### src/rtl/uart_pkt_parser_pkg.sv
`default_nettype none
// ============================================================================
// Module      : uart_pkt_parser_pkg
// Description : Shared state encoding, error codes and default sync marker
//               for the UART packet parser.
// Revision    : 1.0 - initial release
// ============================================================================
package uart_pkt_parser_pkg;

    // Parser state encoding
    localparam logic [2:0] ST_IDLE    = 3'd0;
    localparam logic [2:0] ST_CMD     = 3'd1;
    localparam logic [2:0] ST_LEN     = 3'd2;
    localparam logic [2:0] ST_PAYLOAD = 3'd3;
    localparam logic [2:0] ST_CHK     = 3'd4;
    localparam logic [2:0] ST_HOLD    = 3'd5;

    typedef enum logic [2:0] {
        S_IDLE    = ST_IDLE,
        S_CMD     = ST_CMD,
        S_LEN     = ST_LEN,
        S_PAYLOAD = ST_PAYLOAD,
        S_CHK     = ST_CHK,
        S_HOLD    = ST_HOLD
    } state_e;

    // Error codes reported with err_valid
    localparam logic [1:0] ERR_CHK = 2'd0;
    localparam logic [1:0] ERR_LEN = 2'd1;
    localparam logic [1:0] ERR_TMO = 2'd2;
    localparam logic [1:0] ERR_OVR = 2'd3;

    // Default frame start marker
    localparam logic [7:0] DEF_SYNC_BYTE = 8'hAA;

endpackage
`default_nettype wire

### src/rtl/uart_pkt_parser_pkt_buf_ram.sv
`default_nettype none
// ============================================================================
// Module      : pkt_buf_ram
// Description : DEPTH x 8 payload buffer, one write port, registered read.
//               Storage has no reset so it maps onto distributed/block RAM;
//               only the read register is cleared.
// Revision    : 1.0 - initial release
// ============================================================================
module pkt_buf_ram #(
    parameter int DEPTH = 16,
    parameter int AW    = 4
) (
    input  logic          clk,
    input  logic          rst,
    input  logic          we_i,
    input  logic [AW-1:0] waddr_i,
    input  logic [7:0]    wdata_i,
    input  logic [AW-1:0] raddr_i,
    output logic [7:0]    rdata_o
);

    logic [7:0] mem_q [DEPTH];
    logic [7:0] rdata_q;

    // Write port
    always_ff @(posedge clk) begin
        if (we_i) begin
            mem_q[waddr_i] <= wdata_i;
        end
    end

    // Registered read port, one cycle latency
    always_ff @(posedge clk or negedge rst) begin
        if (!rst) begin
            rdata_q <= 8'h00;
        end else begin
            rdata_q <= mem_q[raddr_i];
        end
    end

    assign rdata_o = rdata_q;

endmodule
`default_nettype wire

### src/rtl/uart_pkt_parser.sv
`default_nettype none
// ============================================================================
// Module      : uart_pkt_parser
// Description : Assembles SYNC/CMD/LEN/payload/CHK frames from UART byte
//               strobes, holds a good packet behind a valid/ack handshake and
//               reports dropped frames with a one-cycle error strobe.
// Revision    : 1.0 - initial release
// ============================================================================
module uart_pkt_parser
    import uart_pkt_parser_pkg::*;
#(
    parameter int         CLK_FREQ    = 50000000,
    parameter logic [7:0] SYNC_BYTE   = DEF_SYNC_BYTE,
    parameter int         MAX_LEN     = 16,
    parameter int         TIMEOUT_CYC = CLK_FREQ / 1000,
    localparam int        LW          = $clog2(MAX_LEN + 1),
    localparam int        AW          = $clog2(MAX_LEN)
) (
    input  logic          clk,
    input  logic          rst,
    input  logic          in_valid,
    input  logic [7:0]    in_data,
    output logic          pkt_valid,
    input  logic          pkt_ack,
    output logic [7:0]    pkt_cmd,
    output logic [LW-1:0] pkt_len,
    input  logic [AW-1:0] rd_addr,
    output logic [7:0]    rd_data,
    output logic          err_valid,
    output logic [1:0]    err_code,
    output logic          busy
);

    localparam int            TW         = $clog2(TIMEOUT_CYC + 1);
    localparam logic [TW-1:0] C_TMO_LAST = TW'(TIMEOUT_CYC - 1);
    localparam logic [7:0]    C_MAX_LEN  = 8'(MAX_LEN);

    state_e        state_q;
    logic [7:0]    cmd_q;
    logic [LW-1:0] len_q;
    logic [LW-1:0] idx_q;
    logic [7:0]    chk_q;
    logic [TW-1:0] tmo_q;
    logic          pkt_valid_q;
    logic [7:0]    pkt_cmd_q;
    logic [LW-1:0] pkt_len_q;
    logic          err_valid_q;
    logic [1:0]    err_code_q;
    logic          busy_q;

    // Payload bytes go straight to the buffer; nothing writes it outside
    // PAYLOAD, so the held packet stays frozen in HOLD.
    logic w_buf_we;
    assign w_buf_we = in_valid && (state_q == S_PAYLOAD);

    pkt_buf_ram #(
        .DEPTH (MAX_LEN),
        .AW    (AW)
    ) u_buf (
        .clk     (clk),
        .rst     (rst),
        .we_i    (w_buf_we),
        .waddr_i (idx_q[AW-1:0]),
        .wdata_i (in_data),
        .raddr_i (rd_addr),
        .rdata_o (rd_data)
    );

    // Frame parser FSM with inter-byte timeout and registered outputs
    always_ff @(posedge clk or negedge rst) begin
        if (!rst) begin
            state_q     <= S_IDLE;
            cmd_q       <= 8'h00;
            len_q       <= '0;
            idx_q       <= '0;
            chk_q       <= 8'h00;
            tmo_q       <= '0;
            pkt_valid_q <= 1'b0;
            pkt_cmd_q   <= 8'h00;
            pkt_len_q   <= '0;
            err_valid_q <= 1'b0;
            err_code_q  <= 2'd0;
            busy_q      <= 1'b0;
        end else begin
            err_valid_q <= 1'b0;
            if (state_q == S_HOLD) begin
                tmo_q <= '0;
                if (pkt_ack) begin
                    // Release wins; a coincident byte is judged as in IDLE
                    pkt_valid_q <= 1'b0;
                    if (in_valid && (in_data == SYNC_BYTE)) begin
                        state_q <= S_CMD;
                        busy_q  <= 1'b1;
                    end else begin
                        state_q <= S_IDLE;
                        busy_q  <= 1'b0;
                    end
                end else if (in_valid) begin
                    err_valid_q <= 1'b1;
                    err_code_q  <= ERR_OVR;
                end
            end else if (in_valid) begin
                tmo_q <= '0;
                case (state_q)
                    S_IDLE: begin
                        if (in_data == SYNC_BYTE) begin
                            state_q <= S_CMD;
                            busy_q  <= 1'b1;
                        end
                    end
                    S_CMD: begin
                        cmd_q   <= in_data;
                        chk_q   <= in_data;
                        state_q <= S_LEN;
                    end
                    S_LEN: begin
                        if (in_data > C_MAX_LEN) begin
                            err_valid_q <= 1'b1;
                            err_code_q  <= ERR_LEN;
                            state_q     <= S_IDLE;
                            busy_q      <= 1'b0;
                        end else begin
                            len_q   <= in_data[LW-1:0];
                            chk_q   <= chk_q ^ in_data;
                            idx_q   <= '0;
                            state_q <= (in_data == 8'h00) ? S_CHK : S_PAYLOAD;
                        end
                    end
                    S_PAYLOAD: begin
                        chk_q <= chk_q ^ in_data;
                        idx_q <= idx_q + LW'(1);
                        if (idx_q == (len_q - LW'(1))) begin
                            state_q <= S_CHK;
                        end
                    end
                    S_CHK: begin
                        if (in_data == chk_q) begin
                            state_q     <= S_HOLD;
                            pkt_valid_q <= 1'b1;
                            pkt_cmd_q   <= cmd_q;
                            pkt_len_q   <= len_q;
                        end else begin
                            err_valid_q <= 1'b1;
                            err_code_q  <= ERR_CHK;
                            state_q     <= S_IDLE;
                            busy_q      <= 1'b0;
                        end
                    end
                    default: begin
                        state_q <= S_IDLE;
                        busy_q  <= 1'b0;
                    end
                endcase
            end else if (state_q != S_IDLE) begin
                // Silent cycle inside a frame; the byte-wins case is above
                if (tmo_q == C_TMO_LAST) begin
                    err_valid_q <= 1'b1;
                    err_code_q  <= ERR_TMO;
                    state_q     <= S_IDLE;
                    busy_q      <= 1'b0;
                    tmo_q       <= '0;
                end else begin
                    tmo_q <= tmo_q + TW'(1);
                end
            end
        end
    end

    assign pkt_valid = pkt_valid_q;
    assign pkt_cmd   = pkt_cmd_q;
    assign pkt_len   = pkt_len_q;
    assign err_valid = err_valid_q;
    assign err_code  = err_code_q;
    assign busy      = busy_q;

endmodule
`default_nettype wire

### config.mk
export PLATFORM = asap7
export DESIGN_NAME = uart_pkt_parser
export DESIGN_NICKNAME = d
export VERILOG_FILES = /design/src/rtl/uart_pkt_parser_pkg.sv /design/src/rtl/uart_pkt_parser_pkt_buf_ram.sv /design/src/rtl/uart_pkt_parser.sv
export SDC_FILE = /design/constraint.sdc
export NUM_CORES = 1
export LEC_CHECK = 0
export BUFFER_PORTS_ARGS = -buffer_cell BUFx2_ASAP7_75t_R
export CORE_ASPECT_RATIO = 0.6
export CORE_MARGIN = 1
export CORE_UTILIZATION = 45
export CORNER = TC
export CTS_CLUSTER_SIZE = 28
export DETAILED_ROUTE_END_ITERATION = 16
export PLACE_DENSITY_LB_ADDON = 0.15
export SYNTH_ARGS = -nofsm -noshare
export SYNTH_HDL_FRONTEND = slang
export SYNTH_SLANG_ARGS = --single-unit
### constraint.sdc
# times in ps, capacitances in fF
create_clock -name clk -period 857 [get_ports clk]
set_input_delay 42.85 -clock clk [delete_from_list [all_inputs] [get_ports clk]]
set_output_delay 42.85 -clock clk [all_outputs]
set_load 1 [all_outputs]
Yosys cells after proc, flatten, opt, wreduce, memory -nomap -nowiden
Memory sizes are Yosys's and may differ from the RTL's. A register that Yosys moved wholly into a read port is not among the register bits. Index checks and enable logic that the tools add are counted. Widths: inputs -> output; s select.

Add/sub/neg operators: 3. $lt $le $gt $ge: 1. Equality and inequality tests: 19. Muxes and demuxes: 55. Bitwise logic cells: 3. Reduce and logical (&&, ||, !) cells: 25.

Operators by type and width (count): $mux 16 (4); $mux 3 (10); $mux 1 (25); $pmux 8 s3 (1); $reduce_and 4->1 (5); $add 16x1->16 const B (1); $eq 16x16->1 const B (1); $mux 2 (8); $pmux 3 s5 (1); $reduce_and 7->1 (2); $ne 4x4->1 const B (3); $reduce_bool 2->1 (6); $reduce_bool 3->1 (4); $pmux 5 s2 (1); $eq 8x8->1 (1); $eq 8x8->1 const B (1); $gt 8x5->1 const B (1); $logic_not 8->1 (1); $mux 8 (1); $ne 2x2->1 const B (4); $xor 8x8->8 (1); $eq 3x2->1 const B (2); $eq 3x3->1 const B (2); $add 5x1->5 const B (1); other kinds (17) (19).

Flip-flop bits (word level): 63. Memory bits (writable): 128. Input port bits: 16. Output and inout port bits: 26. Memories: 1.

Memory list: u_buf.mem_q (words 16, width 8, read ports 1, clocked after memory_dff 1, wr ports 1, RTL line uart_pkt_parser_pkt_buf_ram.sv:22) `logic [7:0] mem_q [DEPTH];`.

Logic depth before layout (Yosys ltp)
Gate-level depths: netlist of run 1.

Depth after elaboration: 6. Mapped depth: 9. Mapped depth without buffers: 6.

Modules after synthesis
From an unflattened synthesis of run 1, not the netlist that was laid out.

Cells, all modules: 1073. Area, all modules: 145.625 um^2.

By module, submodules not included: pkt_buf_ram (instances 1, cells an instance 709, area each 93.472 um^2, sequential area each 40.357 um^2); uart_pkt_parser (instances 1, cells an instance 364, area each 52.153 um^2, sequential area each 23.882 um^2).

Worst setup path after synthesis of run 1
OpenSTA, ideal clock, no wires.

Path type: register to register. From: reg tmo_q[7]. To: reg tmo_q[15]. Setup time: 22.4 ps. Arrival: 281.6 ps. Data required time: 834.6 ps. Slack: 553.0 ps. Stages on the path, launching flop included: 7. Path buffers: 0. Period minus slack after synthesis: 304.0 ps. Path through: DFFASRHQNx1 OR4x1 OR3x1 OR3x1 OR5x1 XNOR2x1 NOR2x1.

Word-level cells in the longest chain between the ends: 5. Elaborated cells between the ends (all ways): 6.

RTL lines: from (decl) (RTL line uart_pkt_parser.sv:43) `logic [TW-1:0] tmo_q;`; from (signal assigned) (RTL line uart_pkt_parser.sv:163) `tmo_q <= tmo_q + TW'(1);`; $add 16x1->16 or $eq 16x16->1 (tied branches) (RTL line uart_pkt_parser.sv:163, uart_pkt_parser.sv:156); $mux 16 * (RTL line uart_pkt_parser.sv:156) `if (tmo_q == C_TMO_LAST) begin`; $mux 16 * (RTL line uart_pkt_parser.sv:154) `end else if (state_q != S_IDLE) begin`; $mux 16 * (RTL line uart_pkt_parser.sv:102) `end else if (in_valid) begin`; $mux 16 * (RTL line uart_pkt_parser.sv:86) `if (state_q == S_HOLD) begin`.

Every way passes the cells marked *; elsewhere a longest branch is shown, timed or not. The select of a mux whose other input is x is not followed. A chain may end at the register's enable or synchronous reset.

Final worst setup path of run 1
From: reg state_q[2]. To: mem u_buf.mem_q[1][1].

Word-level cells in the longest chain between the ends: 4.

RTL lines: from (decl) (RTL line uart_pkt_parser.sv:38) `state_e state_q;`; from (signal assigned) (RTL line uart_pkt_parser.sv:126) `state_q <= (in_data == 8'h00) ? S_CHK : S_PAYLOAD;`; $eq 3x2->1 (RTL line uart_pkt_parser.sv:54) `assign w_buf_we = in_valid && (state_q == S_PAYLOAD);`; $logic_and 1x1->1 (RTL line uart_pkt_parser.sv:54); $mux 1 (RTL line uart_pkt_parser_pkt_buf_ram.sv:27) `if (we_i) begin`; $mux 1 (not written as such) (RTL line uart_pkt_parser_pkt_buf_ram.sv:28) `mem_q[waddr_i] <= wdata_i;`; to (decl) (RTL line uart_pkt_parser_pkt_buf_ram.sv:22).

Every way passes these cells.

==> results.md, run 1 <==
- Status: finished, final reports clean
- Synth unique cells: 41
- Largest family of logic cells by synthesized area: simple AND/OR/NAND/NOR gates
- Yosys warns: 1
- Worst hold slack: 4.78 ps
- Ports: 42
- GRT Util Overall: 0.0911
- Final-stage net count: 1162
- Setup TNS: 0 ps
- Post-DP HPWL: 1930 um
- Synthesized flop and latch total: 199
- First-pass GRT wire length: approximately 4500 um
- Async SR Flop Fraction: 0.357
- Final GP Congestion: 0.587
- Slew Viols, Final: 0
- Fillers: 1637
- Critical Path RT: 920 ps
- Worst-Skew Late Latency: 82 ps
- Power Density: 6840 nW/um^2
- Post-synthesis simple-gate area fraction: 0.233
- Placed Cells: approximately 1200
- Avg WL per Cell: between 2 and 2.5 um
- Post-Synthesis Cells: between 1000 and 1500
- Drc violations: 0
- RSZ-0062 raised after global routing: no
- Peak Freq: 2.37 GHz
- Compound-Gate Fraction of Synth Area: 0.213
- Drt pass-1 iters: 4
- Chip Height: 15.9 um
- Via count: 9508
- Area Growth Syn to Fin: 6.63%
- Clk_skew: 8.41 ps
- # resized after CTS: 0
- Seq/Total Area, Yosys: 0.445
- Vias/cell: between 7 and 8
- Initial core utilization: 0.455
- Crit Path Class: reg2reg
- Critical path endpoint category: flop
- Core region area: 318 um^2
- Worst-Margin Slew: 277 ps
- DRT Wirelength: 2960 um
- Startpoint Class: flop
- Largest net degree at the start of global routing: 72
- Worst r2r path cells: 6
- Pleak: 123 nW
- Slew HR: 0.135
- Max Cap Viol: 0
- Cell Rows: 51
- Critical Path AT: 486 ps
- Die X: around 25 um
- Most common cell after layout, fill and taps aside: AO21x1
- Ys flop type: DFFHQNx1
- Final Setup Violations: 0
- ANT cells: 0
- Post-route insts no fill: 1261
- Vias in the first global route: 8107
- Min Tclk post-route: 422 ps
- Tcrit/Tclk final: 0.493
- Clock buffer count from CTS: 17
- DR iter-0 viols: 237
- Die footprint: ~400 um^2
- Share of cells above drive strength 1: 0.211
- # clock sinks: 199
- Adder-cell share of the synthesized area: 0
- Port bufs: 41
- Clk slew on worst S/H paths: 14 ps
- CTS root buffer: BUFx8
- Antenna-violating nets left: 0
- Mapped cell area: 144 um^2
- CTS tree: built
- Worst-path fanout max: 16
- CTS Buffer Depth: 2
- Peak supply drop: 1.77 mV
- XOR/XNOR Fraction of Synth Area: 0.0239
- H-tree Lvls: 4
- Syn Area/Cell: 0.132 um^2
- Hold/Removal Path Class: in2async
- Final hold violation count: 0
- Most frequent cells in the layout: AO21x1 (151), DFFHQNx1 (128), NOR2x1 (121)
- Remaining global-route overflow: 0
[registers in the layout (all words and copies together) (netlist names)]
name,flops
state_q,3
tmo_q,16
idx_q,5
u_buf.rdata_o,8
busy,1
len_q,5
u_buf.mem_q,128
cmd_q,8
pkt_cmd,8
chk_q,8
pkt_len,5
err_valid,1
err_code,2
pkt_valid,1
[cells by family after synthesis]
group	Yosys count
simple gates	373
compound gates	304
flops	199
buf+inv	199
xor+xnor	21
other cells	1
[Yosys cell counts, drive strengths merged (11+ instances only)]
library cell  instances  area (um^2)
NOR2                121         10.6
DFFHQN              128         37.3
OR3                  35         3.06
AO21                153         13.4
OR2                  13         1.14
AOI21                18         2.10
OAI21                15         1.75
OR4                  11         1.12
XNOR2                16         2.65
AND2                 28         2.45
OA211                56         6.53
INV                 114         5.07
OA21                 46         4.69
DFFASRHQN            71         26.9
BUF                  85         7.13
AND3                 33         2.89
NAND2               111         9.71
[area by class of cell]
type                    instances  area (um^2)  share of cell area
multi-input cells             698         67.9               0.441
flip-flops and latches        199         64.2               0.417
clock buffers                  23         6.39              0.0415
inverters                     114         5.07              0.0330
repair buffers                 45         3.32              0.0216
tie cells                      71         3.11              0.0202
well taps                     102         2.97              0.0193
clock inverters                 9        0.962             0.00625
[per-layer routing]
layer	wire length, um	GRT usage
M7	0	0
M6	0	0
M5	56	0.0184
M4	267	0.0316
M3	1160	0.145
M2	1480	0.256
[report_power, final]
group,total [mW],switching (mW),internal [mW]
registers,0.482,0.0802,0.402
clock network,0.273,0.113,0.161
logic,0.298,0.130,0.167
total,1.05,0.323,0.729
[critical path, stage by stage, from the launching register on]
cell         delay, ps
DFFASRHQNx1        100
INVx1               66
OR3x1               52
OR2x2               29
OR5x1              101
NAND2x1             28
OA21x2              25
[final timing paths]
check                                       startpoint                           to  slack [ps]
worst max-delay path            state_q[2]$_DFFE_PN0P_  u_buf.mem_q[1][1]$_DFFE_PP_         435
worst min-delay path                               rst       pkt_cmd[2]$_DFFE_PN0P_           5
worst max register to register  state_q[2]$_DFFE_PN0P_  u_buf.mem_q[1][1]$_DFFE_PP_         435
worst min register to register    cmd_q[3]$_DFFE_PN0P_       pkt_cmd[3]$_DFFE_PN0P_          55
max in group asynchronous                          rst         chk_q[2]$_DFFE_PN0P_         766
min in group clk                               pkt_ack        pkt_valid$_DFFE_PN0P_          10
[what timing repair did]
item,in CTS,in global routing
hold buffers,2,0
endpoints found under the hold margin,2,0
setup buffers,0,0
[metrics by stage]
step | power (mW) | utilization | setup slack (ps) | area [um^2]
floorplan | 0.754 | - | 553 | 147
global placement | 0.784 | 0.461 | 440 | 146
detailed placement | 0.784 | 0.461 | 439 | 146
CTS | 1.05 | 0.485 | 438 | 154
global route | 1.09 | 0.485 | 423 | 154
finish | 1.05 | 0.485 | 435 | 154
No activity file was read; power rests on OpenSTA's default activity.
==> run 2: changes to the inputs <==
==> constraint.sdc (replaced) <==
# times in ps, capacitances in fF
create_clock -name clk -period 420 [get_ports clk]
set_input_delay 21 -clock clk [delete_from_list [all_inputs] [get_ports clk]]
set_output_delay 21 -clock clk [all_outputs]
set_load 1 [all_outputs]
==> results.md, run 2 (synthesized netlist as in run 1, its figures left out) <==
- Worst r2r path cells: 6 (unchanged)
- Tcrit/Tclk final: 0.806 (was 0.493)
- GRT Util Overall: 0.0910 (was 0.0911)
- Final GP Congestion: 0.578 (was 0.587)
- Final Setup Violations: 0 (unchanged)
- Startpoint Class: flop (unchanged)
- Chip Height: 15.9 um (unchanged)
- Drt pass-1 iters: 4 (unchanged)
- Pleak: 130 nW (was 123 nW)
- Peak supply drop: 4.09 mV (was 1.77 mV)
- Vias/cell: 7.42 (was 7.54)
- Critical Path AT: 403 ps (was 486 ps)
- Die footprint: 399 um^2 (unchanged)
- Slew HR: 0.467 (was 0.135)
- Ports: 42 (unchanged)
- Area Growth Syn to Fin: 9.65% (was 6.63%)
- M3 GRT Util: 0.145 (about the same)
- Most common cell after layout, fill and taps aside: AO21x1 (unchanged)
- Die X: 25.1 um (unchanged)
- Critical Path RT: 484 ps (was 920 ps)
- ANT cells: 0 (unchanged)
- Post-DP HPWL: 1970 um (was 1930 um)
- Critical path endpoint category: flop (unchanged)
- Worst-path fanout max: 16 (unchanged)
- CTS root buffer: BUFx8 (unchanged)
- CTS tree: built (unchanged)
- Worst-Margin Slew: 170 ps (was 277 ps)
- First-pass GRT wire length: 4500 um (about the same)
- Cell Rows: 51 (unchanged)
- Crit Path Class: reg2reg (unchanged)
- Crit path from: state_q[1]$_DFFE_PN0P_ (was state_q[2]$_DFFE_PN0P_)
- Drc violations: 0 (unchanged)
- Vias in the first global route: 8222 (was 8107)
- Clock buffer count from CTS: 17 (unchanged)
- Final hold violation count: 0 (unchanged)
- R2r startpoint: state_q[1]$_DFFE_PN0P_ (was state_q[2]$_DFFE_PN0P_)
- H-tree Lvls: 4 (unchanged)
- Most frequent cells in the layout: AO21x1 (151), DFFHQNx1 (128), NOR2x1 (121) (unchanged)
- Clk slew on worst S/H paths: 15 ps (was 14 ps)
- Peak Freq: 2.96 GHz (was 2.37 GHz)
- Slew Viols, Final: 0 (unchanged)
- Avg WL per Cell: 2.28 um (was 2.35 um)
- Core region area: 318 um^2 (unchanged)
- Global Route M2 Usage: 0.263 (was 0.256)
- # clock sinks: 199 (unchanged)
- Port bufs: 41 (unchanged)
- Final-stage net count: 1198 (was 1162)
- Initial core utilization: 0.455 (unchanged)
- CP endpoint: u_buf.mem_q[1][1]$_DFFE_PP_ (unchanged)
- Post-CTS Setup Bufs: 0 (unchanged)
- Via count: 9625 (was 9508)
- Power Density: 14300 nW/um^2 (was 6840 nW/um^2)
- CTS Buffer Depth: 2 (unchanged)
- Hold/Removal Path Class: in2async (unchanged)
- Top flop regs: u_buf.mem_q x128, tmo_q x16 (unchanged)
- RSZ-0062 raised after global routing: no (unchanged)
- Total chip power: 2.27 mW (was 1.05 mW)
- Setup TNS: 0 ps (unchanged)
- Status: finished, final reports clean (unchanged)
- Biggest register: u_buf.mem_q (unchanged)
- Antenna-violating nets left: 0 (unchanged)
- Worst-Skew Late Latency: 82 ps (about the same)
- DR iter-0 viols: 216 (was 237)
- GR Layer Usage M4: 0.0209 (was 0.0316)
- Remaining global-route overflow: 0 (unchanged)
- DRT Wirelength: 2960 um (about the same)
- Flop-to-flop setup slack: 82 ps (was 435 ps)
- Largest register FFs: 128 (unchanged)
- Clk_skew: 7.58 ps (was 8.41 ps)
- Min Tclk post-route: 338 ps (was 422 ps)
- Max Cap Viol: 0 (unchanged)
- Top Usage Layer GRT: M2 (unchanged)
- Share of cells above drive strength 1: 0.235 (was 0.211)
- R2R Path End: u_buf.mem_q[1][1]$_DFFE_PP_ (unchanged)
- Largest net degree at the start of global routing: 55 (was 72)
run 2: timing repair:
item                      CTS  global route
hold endpoints to repair   50             0
resized for setup           0             0
hold buffers               18             0
run 2: how the worst min path moves through the flow:
stage / slack, ps / endpoint / start / cells past startpoint
2_1_floorplan: -0.2 / busy$_DFFE_PN0P_ / rst / 0
3_3_place_gp: 53 / tmo_q[12]$_DFFE_PN0P_ / rst / 1
3_5_place_dp: 53 / tmo_q[12]$_DFFE_PN0P_ / rst / 1
4_1_cts: 0.5 / pkt_cmd[7]$_DFFE_PN0P_ / rst / 5
5_1_grt: 4 / pkt_valid$_DFFE_PN0P_ / pkt_ack / 5
6_report: 5 / pkt_cmd[7]$_DFFE_PN0P_ / rst / 5
run 2: area by class of cell:
class / instances / area (um^2)
tie cells: 71 / 3.11
multi-input cells: 698 / 67.9
fillers: 1662 / 159
clock inverters: 7 / 0.714
well taps: 102 / 2.97
flip-flops and latches: 199 / 64.2
clock buffers: 25 / 8.02
repair buffers: 81 / 6.30
inverters: 114 / 5.07
run 2: per-layer routing:
layer  share of wire  up-vias  wire length [um]
M7                 0        -                 0
M6                 0        0                 0
M5             0.020        0                59
M4             0.083       55               245
M3              0.39      489              1160
M2              0.50     5370              1490
M1                 -     3711                 -
run 2: through the flow:
step / util / hold WS [ps] / cell area, um^2 / setup WS, ps / cells
floorplan: - / -0.163 / 147 / 116 / 1167
global placement: 0.467 / 52.8 / 148 / 83.4 / 1247
detailed placement: 0.467 / 53.3 / 148 / 81.2 / 1247
CTS: 0.499 / 0.495 / 158 / 81.0 / 1297
global route: 0.499 / 3.91 / 158 / 69.0 / 1297
finish: 0.499 / 5.30 / 158 / 81.6 / 1297
run 2: report_power, final:
part,switching [mW],total [mW],internal (mW)
Sequential,0.151,0.970,0.819
Combinational,0.282,0.634,0.351
Clock,0.240,0.663,0.423
Total,0.674,2.27,1.59
run 2: worst max-delay path, stage by stage (launching register included):
cell	delay (ps)
DFFASRHQNx1	65
BUFx3	36
OR3x1	39
OR2x2	27
OR5x1	98
NAND2x1	28
OA21x2	25
==> run 3: changes to the inputs <==
==> constraint.sdc (replaced) <==
# times in ps, capacitances in fF
create_clock -name clk -period 280 [get_ports clk]
set_input_delay 14 -clock clk [delete_from_list [all_inputs] [get_ports clk]]
set_output_delay 14 -clock clk [all_outputs]
set_load 1 [all_outputs]
==> results.md, run 3 (synthesized netlist as in run 1, its figures left out) <==
- Status: finished with violations (was finished, final reports clean)
- Violated checks: setup timing
- Min Tclk post-route: 299 ps (was 338 ps)
- Vias/cell: 7.46 (was 7.42)
- Share of cells above drive strength 1: 0.359 (was 0.235)
- GRT Util Overall: 0.0952 (was 0.0910)
- Largest register FFs: 128 (unchanged)
- DRT Wirelength: 3370 um (was 2960 um)
- Placed Cells: 1337 (was 1247)
- Final GP Congestion: 0.563 (was 0.578)
- H-tree Lvls: 4 (unchanged)
- Peak Freq: 3.34 GHz (was 2.96 GHz)
- Largest net degree at the start of global routing: 30 (was 55)
- Post-route cell area: 177 um^2 (was 158 um^2)
- Critical Path RT: 345 ps (was 484 ps)
- Hold/Removal Path Class: in2reg (was in2async)
- CTS root buffer: BUFx8 (unchanged)
- M4 wire length: 357 um (was 245 um)
- Die X: 25.1 um (unchanged)
- CP max stage cell: DFFASRHQNx1 (was OR5x1)
- DR iter-0 viols: 288 (was 216)
- Sequential Power Share: 0.406 (was 0.428)
- Area Growth Syn to Fin: 22.2% (was 9.65%)
- CTS Buffer Depth: 2 (unchanged)
- Biggest register: u_buf.mem_q (unchanged)
- Peak supply drop: 6.87 mV (was 4.09 mV)
- Final hold violation count: 0 (unchanged)
- Ports: 42 (unchanged)
- Pleak: 165 nW (was 130 nW)
- Chip Height: 15.9 um (unchanged)
- Crit path max-delay family: simple AND/OR/NAND/NOR gates (unchanged)
- Pre-CTS WS: -8.05 ps (was 81.2 ps)
- Via count: 10600 (was 9625)
- Buffers & Inverters on Critical Path: 2 (was 1)
- Slew HR: 0.574 (was 0.467)
- Post-DP HPWL: 2160 um (was 1970 um)
- Most common cell after layout, fill and taps aside: AO21x1 (unchanged)
- First-pass GRT wire length: 4750 um (was 4500 um)
- Critical Path AT: 364 ps (was 403 ps)
- WL M2: 1590 um (was 1490 um)
- Worst-Margin Slew: 136 ps (was 170 ps)
- Post-DP Area: 158 um^2 (was 148 um^2)
- Post-route insts no fill: 1421 (was 1297)
- Crit Path Class: reg2reg (unchanged)
- Worst-Skew Late Latency: 82 ps (about the same)
- RSZ-0062 raised after global routing: yes (was no)
- Clock buffer count from CTS: 17 (unchanged)
- Remaining global-route overflow: 0 (unchanged)
- Initial core utilization: 0.455 (unchanged)
- Avg WL per Cell: 2.37 um (was 2.28 um)
- Slew Viols, Final: 0 (unchanged)
- Final setup margin: -19.2 ps (was 81.6 ps)
- Final Setup Violations: 131 (was 0)
- Total chip power: 3.53 mW (was 2.27 mW)
- Clk_skew: 8.09 ps (was 7.58 ps)
- Sw Pwr: 1.09 mW (was 0.674 mW)
- Critical Path, Cell by Cell: INVx1, OR3x1, OR2x2, OR5x1, BUFx6f, NAND2x1, OA21x2 (was BUFx3, OR3x1, OR2x2, OR5x1, NAND2x1, OA21x2)
- Worst-path fanout max: 8 (was 16)
- ANT cells: 0 (unchanged)
- Clk slew on worst S/H paths: 14 ps (was 15 ps)
- Cell Rows: 51 (unchanged)
- Port bufs: 41 (unchanged)
- Int Pwr: 2.44 mW (was 1.59 mW)
- Startpoint Class: flop (unchanged)
- Drc violations: 0 (unchanged)
- Final-stage net count: 1322 (was 1198)
- Net Sw Frac: 0.308 (was 0.297)
- Clock Power Share: 0.243 (was 0.292)
- Tcrit/Tclk final: 1.07 (was 0.806)
- Top flop regs: u_buf.mem_q x128, tmo_q x16 (unchanged)
- Vias in the first global route: 8893 (was 8222)
- M3 Wirelength: 1370 um (was 1160 um)
- Max Cap Viol: 0 (unchanged)
- Power Density: 20000 nW/um^2 (was 14300 nW/um^2)
- CTS tree: built (unchanged)
- Core region area: 318 um^2 (unchanged)
- Critical path endpoint category: flop (unchanged)
- Die footprint: 399 um^2 (unchanged)
- Most frequent cells in the layout: AO21x1 (151), DFFHQNx1 (128), INVx1 (111) (was AO21x1 (151), DFFHQNx1 (128), NOR2x1 (121))
- Antenna-violating nets left: 0 (unchanged)
- # clock sinks: 199 (unchanged)
- Combinational share of power: 0.351 (was 0.280)
- Drt pass-1 iters: 4 (unchanged)
- Max incr delay on CP: 74 ps (was 98 ps)
- Setup TNS: -984 ps (was 0 ps)
[run 3: changes by cell type in the layout (fill, tap and decap cells not counted), sizes merged]
cell,change
AND2,+3
NAND2,+3
CKINVDC,+2
BUF,+119
INV,-3
[run 3: routing by layer]
| metal | GRT usage | share of wire |
|---|---|---|
| M2 | 0.270 | 0.47 |
| M3 | 0.156 | 0.41 |
| M4 | 0.0242 | 0.11 |
| M5 | 0.0188 | 0.015 |
| M6 | 0 | 0 |
| M7 | 0 | 0 |
[run 3: final cells by class]
cell class | instances | area, um^2
inverters | 114 | 5.07
clock buffers | 26 | 6.62
well taps | 102 | 2.97
repair buffers | 199 | 19.8
fillers | 1651 | 141
multi-input cells | 704 | 73.7
flip-flops and latches | 199 | 64.2
clock inverters | 6 | 1.06
tie cells | 71 | 3.11
[run 3: final timing paths]
check                                          endpoint              startpoint  depth (start not counted)  slack [ps]
hold / removal             u_buf.mem_q[10][5]$_DFFE_PP_              in_data[5]                          3           4
min in group asynchronous         tmo_q[12]$_DFFE_PN0P_                     rst                          6          17
hold reg to reg                  pkt_cmd[3]$_DFFE_PN0P_    cmd_q[3]$_DFFE_PN0P_                          1          57
setup / recovery            u_buf.mem_q[1][1]$_DFFE_PP_  state_q[2]$_DFFE_PN0P_                          7         -19
setup reg to reg            u_buf.mem_q[1][1]$_DFFE_PP_  state_q[2]$_DFFE_PN0P_                          7         -19
max in group asynchronous          idx_q[0]$_DFFE_PN0P_                     rst                          6         215
[run 3: stage by stage]
stage / utilization / hold WS [ps]
3_3_place_gp: 0.499 / 31.4
2_1_floorplan: - / -7.16
4_1_cts: 0.531 / 2.16
5_1_grt: 0.556 / 1.05
6_report: 0.556 / 3.81
3_5_place_dp: 0.499 / 31.1
[run 3: worst min-delay path, cell delays in order]
cell	delay [ps]
BUFx2	20
BUFx3	32
AO21x1	29
[run 3: power by group through the flow]
stage	clock (mW)	combinational [mW]	sequential [mW]
floorplan	0	0.890	1.43
global placement	0	1.12	1.44
detailed placement	0	1.13	1.43
CTS	0.865	1.16	1.41
global route	0.889	1.29	1.44
finish	0.859	1.24	1.43
[run 3: timing repair]
item	CTS	global route
hold endpoints to repair	125	1
pin swaps	19	22
setup endpoints to repair	113	169
hold buffers	18	1
gates resized for setup	13	110
cloned	2	14
setup buffers	8	10
